--- config.mk ---
export PLATFORM = ihp-sg13g2
export DESIGN_NAME = multiword_add_sequencer
export DESIGN_NICKNAME = d
export VERILOG_FILES = /design/src/rtl/multiword_add_sequencer.sv
export SDC_FILE = /design/constraint.sdc
export NUM_CORES = 1
export LEC_CHECK = 0
export BUFFER_PORTS_ARGS = -buffer_cell sg13g2_buf_2
export CELL_PAD_IN_SITES_DETAIL_PLACEMENT = 2
export CELL_PAD_IN_SITES_GLOBAL_PLACEMENT = 2
export CORE_MARGIN = 30
export CORE_UTILIZATION = 36
export CTS_BUF_LIST = sg13g2_buf_16
export DETAILED_ROUTE_END_ITERATION = 6
export PLACE_DENSITY_LB_ADDON = 0.15
export SYNTH_ARGS = -nofsm -noshare
export SYNTH_HDL_FRONTEND = slang
export SYNTH_SLANG_ARGS = --single-unit
--- constraint.sdc ---
create_clock -name clk -period 1.2 [get_ports clk]
set_input_delay 0.18 -clock clk [delete_from_list [all_inputs] [get_ports clk]]
set_output_delay 0.18 -clock clk [all_outputs]
set_load 0.01 [all_outputs]
--- src/rtl/multiword_add_sequencer.sv ---
// Wide adder controller: feeds one external N-bit ripple-carry slice LSB first and
// chains the slice carry. Optional SEQ_SUB_MODE_EN adds a 'sub' port for A - B.
module multiword_add_sequencer #(
  parameter int N      = 4,
  parameter int SLICES = 4
) (
  input  logic                clk,
  input  logic                rst,
  input  logic                start,
  input  logic [N*SLICES-1:0] op_a,
  input  logic [N*SLICES-1:0] op_b,
  input  logic                cin,
`ifdef SEQ_SUB_MODE_EN
  input  logic                sub,
`endif
  output logic [N-1:0]        add_a,
  output logic [N-1:0]        add_b,
  output logic                add_cin,
  input  logic [N-1:0]        add_sum,
  input  logic                add_cout,
  output logic [N*SLICES-1:0] result,
  output logic                cout,
  output logic                busy,
  output logic                done
);

  localparam int W  = N * SLICES;
  localparam int IW = (SLICES > 1) ? $clog2(SLICES) : 1;
  localparam logic [IW-1:0] LAST = IW'(SLICES - 1);

  typedef enum logic [1:0] {IDLE, RUN, DONE} state_e;

  state_e        state_q, state_d;
  logic [IW-1:0] idx_q, idx_d;
  logic          carry_q, carry_d;
  logic [W-1:0]  a_q, a_d;
  logic [W-1:0]  b_q, b_d;
  logic [W-1:0]  result_q, result_d;
  logic          cout_q, cout_d;
  logic          sub_q, sub_d;
  logic          sub_in;

`ifdef SEQ_SUB_MODE_EN
  assign sub_in = sub;
`else
  assign sub_in = 1'b0;
`endif

  always_comb begin
    state_d  = state_q;
    idx_d    = idx_q;
    carry_d  = carry_q;
    a_d      = a_q;
    b_d      = b_q;
    result_d = result_q;
    cout_d   = cout_q;
    sub_d    = sub_q;
    add_a    = '0;
    add_b    = '0;
    add_cin  = 1'b0;
    case (state_q)
      IDLE: begin
        if (start) begin
          a_d     = op_a;
          b_d     = op_b;
          sub_d   = sub_in;
          // Subtract is A + ~B + 1, so the initial carry is forced high.
          carry_d = sub_in ? 1'b1 : cin;
          idx_d   = '0;
          state_d = RUN;
        end
      end
      RUN: begin
        add_a   = a_q[idx_q*N +: N];
        add_b   = b_q[idx_q*N +: N] ^ {N{sub_q}};
        add_cin = carry_q;
        result_d[idx_q*N +: N] = add_sum;
        carry_d = add_cout;
        idx_d   = idx_q + IW'(1);
        if (idx_q == LAST) begin
          cout_d  = add_cout;
          state_d = DONE;
        end
      end
      DONE:    state_d = IDLE;
      default: state_d = IDLE;
    endcase
  end

  always_ff @(posedge clk) begin
    if (rst) begin
      state_q  <= IDLE;
      idx_q    <= '0;
      carry_q  <= 1'b0;
      a_q      <= '0;
      b_q      <= '0;
      result_q <= '0;
      cout_q   <= 1'b0;
      sub_q    <= 1'b0;
    end else begin
      state_q  <= state_d;
      idx_q    <= idx_d;
      carry_q  <= carry_d;
      a_q      <= a_d;
      b_q      <= b_d;
      result_q <= result_d;
      cout_q   <= cout_d;
      sub_q    <= sub_d;
    end
  end

  assign result = result_q;
  assign cout   = cout_q;
  assign busy   = (state_q != IDLE);
  assign done   = (state_q == DONE);

endmodule

# Word-level counts from Yosys, hierarchy flattened
# Index checks and enable logic that the tools add are counted.
[word_totals]
ff_bits = 54
in_bits = 41
out_inout_bits = 28
word_cells = 36
[op_classes]
add_sub_neg = 2
n_eq_ne = 5
shift = 4
muxes = 11
n_reduce_logical = 7
[ops]
columns = ["cell", "count"]
rows = [
  ["4-bit negator with 34-bit output", 1],
  ["4-bit by 34-bit variable shift with 16-bit output, first input constant", 1],
  ["4-bit by 34-bit indexed part select with 16-bit output", 1],
  ["16-bit by 5-bit indexed part select with 4-bit output", 2],
  ["16-bit bitwise mux", 1],
  ["4-bit 2-to-1 mux", 2],
  ["2-bit one-hot mux with 2 select lines", 2],
  ["2-bit AND reduction", 4],
  ["2-bit 2-to-1 mux", 3],
  ["2-bit == test, second input constant", 2],
  ["2-bit inequality test, second input constant", 2],
  ["2-bit nonzero test", 2],
  ["2-bit by 1-bit adder with 2-bit output, second input constant", 1],
  ["2-bit by 1-bit == test with 1-bit output, second input constant", 1],
  ["2-bit logical NOT", 1],
  ["1-bit 2-to-1 mux", 2],
  ["1-bit one-hot mux with 2 select lines", 1],
]

# Longest topological paths before layout
# Gate-level depths: netlist of run 1.
[depth]
ltp_word = 3
mapped_depth = 6
mapped_depth_nobuf = 4

# Least setup slack after synthesis of run 1
# Ideal clock, no wire load.
[synth_path]
kind = "register to register"
from = "register state_q[1]"
to = "register a_q[0]"
setup_ps = 126
arrival_time_ps = 742
required_time_ps = 1074
path_slack_ps = 332
stages_incl_launch_ff = 7
n_path_buf = 2
period_less_slack_ps = 868
path_cell_list = "dfrbpq_1 > buf_8 > nor2_2 > inv_4 > buf_8 > o21ai_1 > a21oi_1"
[synth_via]
elab_chain_len = 2
[synth_rtl]
columns = ["element", "line", "source"]
rows = [
  ["start: declaration", "33", "state_e state_q, state_d;"],
  ["start signal: assignment", "101", "state_q <= state_d;"],
  ["2-bit logical NOT", "61", "case (state_q)"],
  ["2-bit AND reduction (no source line)", "--", ""],
  ["end signal: assignment", "95", "a_q <= '0;"],
  ["end signal: assignment", "104", "a_q <= a_d;"],
  ["end: declaration", "36", "logic [W-1:0] a_q, a_d;"],
]
# No other way between the ends.
# A chain may end at the register's enable or synchronous reset.

# Worst setup path in the final report of run 1
[layout_path]
from = "register state_q[0]"
to = "output port add_a[2]"
[layout_via]
elab_chain_len = 2
[layout_rtl]
columns = ["element", "line", "source"]
rows = [
  ["2-bit by 1-bit == test with 1-bit output", "61", ""],
  ["4-bit 2-to-1 mux", "61", ""],
  ["end: declaration", "16", "output logic [N-1:0] add_a,"],
]
# No other way between the ends.

==> results of run 1 <==
==> path summary, 6_finish.rpt <==
kind | startpoint | to | slack, ns | cells after the start
setup / recovery | state_q[0] | add_a[2] | 0.06 | 4
hold / removal | op_a[10] | a_q[10] | 0.19 | 3
setup reg to reg | state_q[0] | b_q[14] | 0.14 | 5
hold reg to reg | a_q[6] | a_q[6] | 0.31 | 2
==> per-layer routing <==
metal   global-route usage  up-vias  wire [um]
Metal1                   -     1284          -
Metal2               0.146     1075       7320
Metal3              0.0839       13       5440
Metal4                   0        0         47
Metal5                   0        -          0
==> logic make-up after synthesis <==
family	Yosys count	synth area share
and+or+nand+nor	79	0.142
AOI/OAI and AO/OA	90	0.165
DFF	54	0.526
buffers and inverters	32	0.0732
muxes	17	0.0930
other	1	0.00144
==> metrics by stage <==
stage	area, um^2	setup WS (ns)
3_5_place_dp	6030	0.0873
3_3_place_gp	6030	0.142
5_1_grt	6490	0.00206
6_report	6490	0.0597
4_1_cts	6470	0.0224
2_1_floorplan	5420	0.332
==> worst max-delay path, stage by stage, from the launching register on <==
cell	delay [ns]
dfrbpq_1	0.27
nor2b_1	0.19
buf_4	0.16
and2_1	0.10
buf_2	0.08
==> area by class of cell <==
class,instances,share of cell area
Tie cell,54,0.0604
Clock inverter,2,0.00168
Inverter,5,0.00503
Clock buffer,9,0.0629
Sequential cell,54,0.408
Multi-Input combinational cell,186,0.310
Timing Repair Buffer,114,0.152
==> timing repair <==
action | in CTS | in global routing
setup buffers | 2 | 0
setup endpoints to repair | 3 | 9
pin swaps | 1 | 0
gates resized for setup | 1 | 4
==> report_power, final <==
part / switching [W] / internal [W]
Clock: 0.000514 / 0.00109
Sequential: 0.0000315 / 0.00254
Combinational: 0.000218 / 0.000171
==> flip-flops by register name, summed over array words and instances (netlist names) <==
register / flops
carry_q: 1
a_q: 16
cout: 1
state_q: 2
result: 16
b_q: 16
idx_q: 2
==> cells in the final DEF (no fill, tap or decap), drive strengths merged <==
master	Yosys	routed
nand3	36	36
tiehi	1	54
nand2	3	3
mux4	8	8
inv	5	7
dfrbpq	54	54
nor3	1	1
a21oi	43	43
a21o	1	1
nor2b	16	16
buf	27	123
a221oi	1	1
a22oi	2	2
and2	9	9
nand4	5	5
nor2	6	6
o21ai	43	43
mux2	9	9
nand2b	3	3
==> flow_metrics.py, run 1 <==
metrics = {
    "run_status": {
        "run_status": "complete, no violations",
    },
    "synthesis": {
        "syn-cell-area_um2": 5030,
        "synth.lib_cells_used.distinct": 24,
        "postSynthRegisterBits": 54,
        "synth_top_area_frac": 0.526,
        "synth_top_area_cell": "dfrbpq_1",
        "synth_cells": 273,
        "ys_top_cells_by_count": "54 x dfrbpq_1, 43 x a21oi_1, 43 x o21ai_1",
        "ys_top_cells_by_area": "dfrbpq_1 53%, a21oi_1 7.8%, o21ai_1 7.8%",
        "synth_ff_type": "dfrbpq_1",
        "ys_warn_count": 1,
        "synthMostInstantiatedCell": "dfrbpq_1",
        "fraction_of_the_yosys_area_taken_by_sequential_cells": 0.526,
        "synth_area_per_cell_um2": 18.4,
    },
    "place": {
        "io_buffer_count": 68,
        "dpl.cell_count": 411,
        "place.gp.congestion": 0.505,
        "hpwl_detailed_mm": 10.2,
    },
    "layout": {
        "area.growth.synth_to_final_pct": 28.9,
        "drive_above_1_share": 0.210,
        "multi_input_area_um2": 2010,
        "final_util": 0.471,
        "antenna_cells_inserted": 0,
        "final_net_count": 465,
        "ff_latch_area_um2": 2650,
        "n_fill_cell": 928,
        "finalNonFillerCells": 424,
    },
    "clock_tree": {
        "root_buffer": "buf_16",
        "h_tree_levels": 3,
        "tritoncts": "built",
        "clk_pin_slew_worst_paths_ns": 0.02,
        "cts_buffer_depth": 2,
        "post_cts_hold_buffer_count": 0,
        "clkSinkCount": 54,
        "clk_latency_ns": 0.16,
        "numCtsBuffers": 9,
    },
    "routing": {
        "drt_pre_antenna_iters": 4,
        "vias_per_cell": 5.59,
        "detail_route.drc_violations": 0,
        "ant_nets": 0,
        "drt_first_iter_violations": 66,
        "wl_per_cell_um": 30.2,
        "totalWireLength_mm": 12.8,
        "routed_vias": 2372,
    },
    "timing": {
        "final.period_utilization": 0.950,
        "max_clock_freq_ghz": 0.877,
        "timing.final.hold_violations": 0,
        "unrepaired_setup_endpoints_after_global_routing": "no",
        "final.setup_skew_ns": 0.00114,
        "maxSlewHeadroom": 0.922,
        "tightest_slew_ns": 0.195,
        "fanout_violations": 0,
        "setup_tns_ns": 0,
        "worst_hold_slack_ns": 0.194,
        "final.min_clock_period_ns": 1.14,
        "slew_violations": 0,
        "setup_viol_count_final": 0,
    },
    "pwr": {
        "design_power_total_w": 0.00457,
        "p_per_area_nw_per_um2": 705,
        "power.leakage_nw": 474,
        "ir_worst_vdd_uv": 10300,
    },
    "hold_path": {
        "timing.hold.worst.class": "in2reg",
    },
    "critical_path": {
        "required_ns": 1.02,
        "worstPathMaxFanout": 8,
        "cp-end-kind": "output port",
        "timing.critical_path.arrival_ns": 0.96,
        "start_kind": "flop",
        "critPathKind": "reg2out",
    },
    "floorplanning": {
        "taps": 0,
        "fp.dieW_um": 178,
        "core_region_area_um2": 13800,
        "start_util": 0.365,
        "ioPinCount": 69,
        "standard_cell_rows": 31,
        "die_h_um": 178,
        "dieArea_um2": 31800,
    },
    "grt": {
        "gr-usage-all-layers": 0.0558,
        "grt_max_degree": 9,
        "grt_antenna_before_repair": 0,
        "grt_pass1_vias": 2729,
        "grt_first_pass_wirelength_mm": 19.6,
        "grt_overflow": 0,
    },
    "job": {
        "max_cap_violations": 0,
    },
}
Power figures use the tool's default switching activity.
==> run 2: changes to the inputs <==
Clock period 1.2 ns to 1.1 ns, I/O delays scaled along.
==> flow_metrics.py, run 2 (synthesis results as in run 1) <==
metrics = {
    "timing": {
        "setup_ws_ns": 0.0642,
        "final.min_clock_period_ns": 1.04,
        "slew_violations": 0,
        "unrepaired_setup_endpoints_after_global_routing": "no",
        "timing.final.hold_violations": 0,
        "final.setup_skew_ns": 0.00155,
        "setup_viol_count_final": 0,
        "setup_tns_ns": 0,
        "fanout_violations": 0,
        "tightest_slew_ns": 0.196,
        "final.period_utilization": 0.942,
        "max_clock_freq_ghz": 0.965,
        "maxSlewHeadroom": 0.922,
    },
    "layout": {
        "n_fill_cell": 897,
        "most_common_cell_after_layout_fill_and_taps_aside": "buf_2",
        "commonest_cells_after_routing_fill_and_taps_aside": "74 x buf_2, 54 x tiehi, 52 x dfrbpq_1",
        "final_net_count": 471,
        "final_util": 0.477,
        "antenna_cells_inserted": 0,
        "area.growth.synth_to_final_pct": 30.7,
        "drive_above_1_share": 0.221,
        "finalNonFillerCells": 430,
    },
    "floorplanning": {
        "die_h_um": 178,
        "ioPinCount": 69,
        "dieArea_um2": 31800,
        "fp.dieW_um": 178,
        "core_region_area_um2": 13800,
        "taps": 0,
        "standard_cell_rows": 31,
        "start_util": 0.365,
    },
    "critical_path": {
        "critPathKind": "reg2out",
        "cp-end-kind": "output port",
        "worstPathMaxFanout": 4,
        "start_kind": "flop",
        "required_ns": 0.94,
        "timing.critical_path.arrival_ns": 0.87,
    },
    "run_status": {
        "run_status": "complete, no violations",
    },
    "clock_tree": {
        "clk_latency_ns": 0.16,
        "numCtsBuffers": 9,
        "clkSinkCount": 54,
        "tritoncts": "built",
        "root_buffer": "buf_16",
        "h_tree_levels": 3,
        "clk_pin_slew_worst_paths_ns": 0.02,
        "post_cts_hold_buffer_count": 0,
        "cts_buffer_depth": 2,
    },
    "place": {
        "dpl.cell_count": 420,
        "dp_slack_ns": 0.0818,
        "place.gp.congestion": 0.501,
        "io_buffer_count": 68,
        "hpwl_detailed_mm": 10.5,
    },
    "routing": {
        "detail_route.drc_violations": 0,
        "drt_first_iter_violations": 74,
        "totalWireLength_mm": 13.2,
        "ant_nets": 0,
        "max_layer_used": "Metal4",
        "wl_metal2_mm": 7.58,
        "wl_metal4_um": 140,
        "wl_metal3_mm": 5.49,
        "routed_vias": 2399,
        "vias_per_cell": 5.58,
        "drt_pre_antenna_iters": 4,
        "wl_per_cell_um": 30.7,
    },
    "grt": {
        "gr-usage-all-layers": 0.0575,
        "grt_antenna_before_repair": 0,
        "grt_max_degree": 9,
        "grt_first_pass_wirelength_mm": 20.2,
        "grt_overflow": 0,
        "grt_pass1_vias": 2776,
    },
    "pwr": {
        "ir_worst_vdd_uv": 11700,
        "p_per_area_nw_per_um2": 764,
        "design_power_total_w": 0.00502,
        "power.leakage_nw": 475,
    },
    "job": {
        "max_cap_violations": 0,
    },
    "hold_path": {
        "timing.hold.worst.class": "in2reg",
    },
}
[run 2: path summary, 6_finish.rpt]
check	startpoint	end	slack (ns)	depth (start not counted)
setup / recovery	idx_q[0]	add_a[0]	0.06	4
hold reg to reg	result[9]	result[9]	0.31	2
hold / removal	op_a[4]	a_q[4]	0.18	3
setup reg to reg	state_q[1]	b_q[4]	0.10	5
[run 2: what timing repair did]
action / 4_1_cts / 5_1_grt
gates resized for setup: 3 / 7
endpoints found under the setup margin: 8 / 11
setup buffers: 0 / 0
[run 2: area by class of cell]
class | instances | area, um^2 | share of cell area
multi-input combinational | 186 | 2020 | 0.308
clock inverter | 2 | 10.9 | 0.00166
inverter | 5 | 32.7 | 0.00497
timing repair buffer | 120 | 1060 | 0.161
tie | 54 | 392 | 0.0596
clock buffer | 9 | 408 | 0.0621
sequential | 54 | 2650 | 0.403
[run 2: layer usage]
metal | track usage | up-vias
Metal5 | 0 | -
Metal2 | 0.151 | 1089
Metal3 | 0.0863 | 22
Metal1 | - | 1288
Metal4 | 0 | 0
[run 2: critical path, stage by stage, from the launching register on]
cell      delay [ns]
dfrbpq_2        0.20
buf_4           0.12
mux4_1          0.22
and2_1          0.08
buf_2           0.08
[run 2: through the flow]
step                      hold WS [ns]  area, um^2
final                            0.182        6580
after global routing             0.173        6580
after CTS                        0.167        6550
after detailed placement         0.302        6130
after global placement           0.296        6130
after floorplan                  0.274        5420
[run 2: where the power goes]
part	internal [W]	switching, W	total, W
combinational	0.000199	0.000242	0.000441
clock	0.00119	0.000577	0.00177
sequential	0.00277	0.0000355	0.00281
total	0.00417	0.000855	0.00502
==> run 3: changes to the inputs <==
--- a/config.mk
+++ b/config.mk
@@ -13,5 +13,5 @@
 export CTS_BUF_LIST = sg13g2_buf_16
 export DETAILED_ROUTE_END_ITERATION = 6
-export PLACE_DENSITY_LB_ADDON = 0.15
+export PLACE_DENSITY_LB_ADDON = 0.25
 export SYNTH_ARGS = -nofsm -noshare
 export SYNTH_HDL_FRONTEND = slang
==> constraint.sdc (replaced) <==
create_clock -name clk -period 1.1 [get_ports clk]
set_input_delay 0.11 -clock clk [delete_from_list [all_inputs] [get_ports clk]]
set_output_delay 0.11 -clock clk [all_outputs]
set_load 0.01 [all_outputs]
==> flow_metrics.py, run 3 (synthesis results as in run 1) <==
metrics = {
    "pwr": {
        "internal_cell_power_w": 0.00416,
        "power.switching_w": 0.000856,
        "seq_power_share": 0.560,
        "power.share.clock": 0.354,
        "power.leakage_nw": 478,
        "power.combinational.fraction": 0.086,
        "ir_worst_vdd_uv": 16900,
        "p_per_area_nw_per_um2": 770,
        "switching_share": 0.170,
    },
    "grt": {
        "gr-usage-all-layers": 0.0557,
        "grt_overflow": 0,
        "grt_pass1_vias": 2770,
        "grt_first_pass_wirelength_mm": 19.6,
        "grt_max_degree": 9,
        "grt_antenna_before_repair": 0,
    },
    "layout": {
        "final_util": 0.473,
        "drive_above_1_share": 0.226,
        "final_net_count": 462,
        "antenna_cells_inserted": 0,
        "finalNonFillerCells": 421,
        "area.growth.synth_to_final_pct": 29.5,
        "commonest_cells_after_routing_fill_and_taps_aside": "74 x buf_2, 54 x tiehi, 51 x dfrbpq_1",
        "n_fill_cell": 898,
        "most_common_cell_after_layout_fill_and_taps_aside": "buf_2",
    },
    "critical_path": {
        "cp-end-kind": "output port",
        "critical_path.cell_chain": "buf_8 > mux4_1 > and2_1 > buf_2",
        "crit_buf_inv": 2,
        "cp_slowest_stage_delay_ns": 0.24,
        "required_ns": 0.99,
        "start_kind": "flop",
        "cp_top_family": "multiplexers",
        "critPathKind": "reg2out",
        "slowest_stage": "mux4_1",
        "timing.critical_path.arrival_ns": 0.92,
        "worstPathMaxFanout": 8,
    },
    "timing": {
        "unrepaired_setup_endpoints_after_global_routing": "yes",
        "max_clock_freq_ghz": 0.974,
        "maxSlewHeadroom": 0.918,
        "tightest_slew_ns": 0.204,
        "fanout_violations": 0,
        "slew_violations": 0,
        "final.setup_skew_ns": 0.00161,
        "final.min_clock_period_ns": 1.03,
        "final.period_utilization": 0.934,
        "setup_viol_count_final": 0,
        "timing.final.hold_violations": 0,
    },
    "routing": {
        "wl_per_cell_um": 30.6,
        "routed_vias": 2377,
        "drt_pre_antenna_iters": 4,
        "ant_nets": 0,
        "drt_first_iter_violations": 107,
        "totalWireLength_mm": 12.9,
        "vias_per_cell": 5.65,
        "detail_route.drc_violations": 0,
    },
    "floorplanning": {
        "dieArea_um2": 31800,
        "taps": 0,
        "core_region_area_um2": 13800,
        "ioPinCount": 69,
        "start_util": 0.365,
        "die_h_um": 178,
        "standard_cell_rows": 31,
        "fp.dieW_um": 178,
    },
    "clock_tree": {
        "clk_pin_slew_worst_paths_ns": 0.02,
        "post_cts.repair.setup_buffers": 0,
        "tritoncts": "built",
        "clk_latency_ns": 0.16,
        "clkSinkCount": 54,
        "root_buffer": "buf_16",
        "numCtsBuffers": 9,
        "h_tree_levels": 3,
        "post_cts_hold_buffer_count": 0,
        "cts_buffer_depth": 2,
    },
    "place": {
        "hpwl_detailed_mm": 10.3,
        "dpl.cell_count": 410,
        "place.gp.congestion": 0.501,
        "io_buffer_count": 68,
    },
    "job": {
        "max_cap_violations": 0,
    },
    "run_status": {
        "run_status": "complete, no violations",
    },
    "hold_path": {
        "timing.hold.worst.class": "in2reg",
    },
}
==> run 3: power by group through the flow <==
stage | Combinational [W] | Sequential, W | Clock (W)
after floorplan | 0.000285 | 0.00282 | 0
after global placement | 0.000413 | 0.00283 | 0
after detailed placement | 0.000423 | 0.00283 | 0
after CTS | 0.000431 | 0.00281 | 0.00181
after global routing | 0.000476 | 0.00282 | 0.00187
final | 0.000430 | 0.00281 | 0.00178
==> run 3: final cells by class <==
cell class / instances / area, um^2 / area share
sequential: 54 / 2650 / 0.407
tie: 54 / 392 / 0.0602
multi-input combinational: 186 / 2020 / 0.310
clock inverter: 2 / 10.9 / 0.00167
clock buffer: 9 / 408 / 0.0627
timing repair buffer: 111 / 1000 / 0.154
inverter: 5 / 32.7 / 0.00501
==> run 3: worst register-to-register path, delay by kind of cell (launching register included) <==
kind                   cells  stage delay [ns]
AOI/OAI and AO/OA          1             0.08
DFF                        1             0.24
and+or+nand+nor            2             0.36
buffers and inverters      1             0.18
==> run 3: path summary, 6_finish.rpt <==
kind / start / end / slack (ns) / cells after the start
worst min register to register: b_q[3] / b_q[3] / 0.31 / 2
worst min-delay path: op_a[2] / a_q[2] / 0.12 / 3
worst max-delay path: idx_q[0] / add_a[0] / 0.07 / 4
worst max register to register: idx_q[1] / result[8] / 0.11 / 4
==> run 3: repair_timing <==
item                                    4_1_cts  5_1_grt
resized for setup                             7        5
endpoints found under the hold margin         0        0
endpoints found under the setup margin       10       10
==> run 3: metal layers <==
metal | vias to the layer above | wire, um | track usage
Metal1 | 1274 | - | -
Metal2 | 1089 | 7250 | 0.143
Metal4 | 0 | 68 | 0
Metal3 | 14 | 5580 | 0.0858
Metal5 | - | 0 | 0
==> run 3: metrics by stage <==
stage | TNS, ns | worst slack [ns] | hold slack [ns] | instance area (um^2) | total power (W)
floorplan | 0 | 0.232 | 0.219 | 5420 | 0.00310
global placement | 0 | 0.0669 | 0.285 | 6050 | 0.00324
detailed placement | 0 | 0.0571 | 0.292 | 6060 | 0.00325
CTS | 0 | 0.00347 | 0.110 | 6490 | 0.00505
global route | -0.00141 | -0.00141 | 0.111 | 6520 | 0.00516
finish | 0 | 0.0728 | 0.122 | 6520 | 0.00502
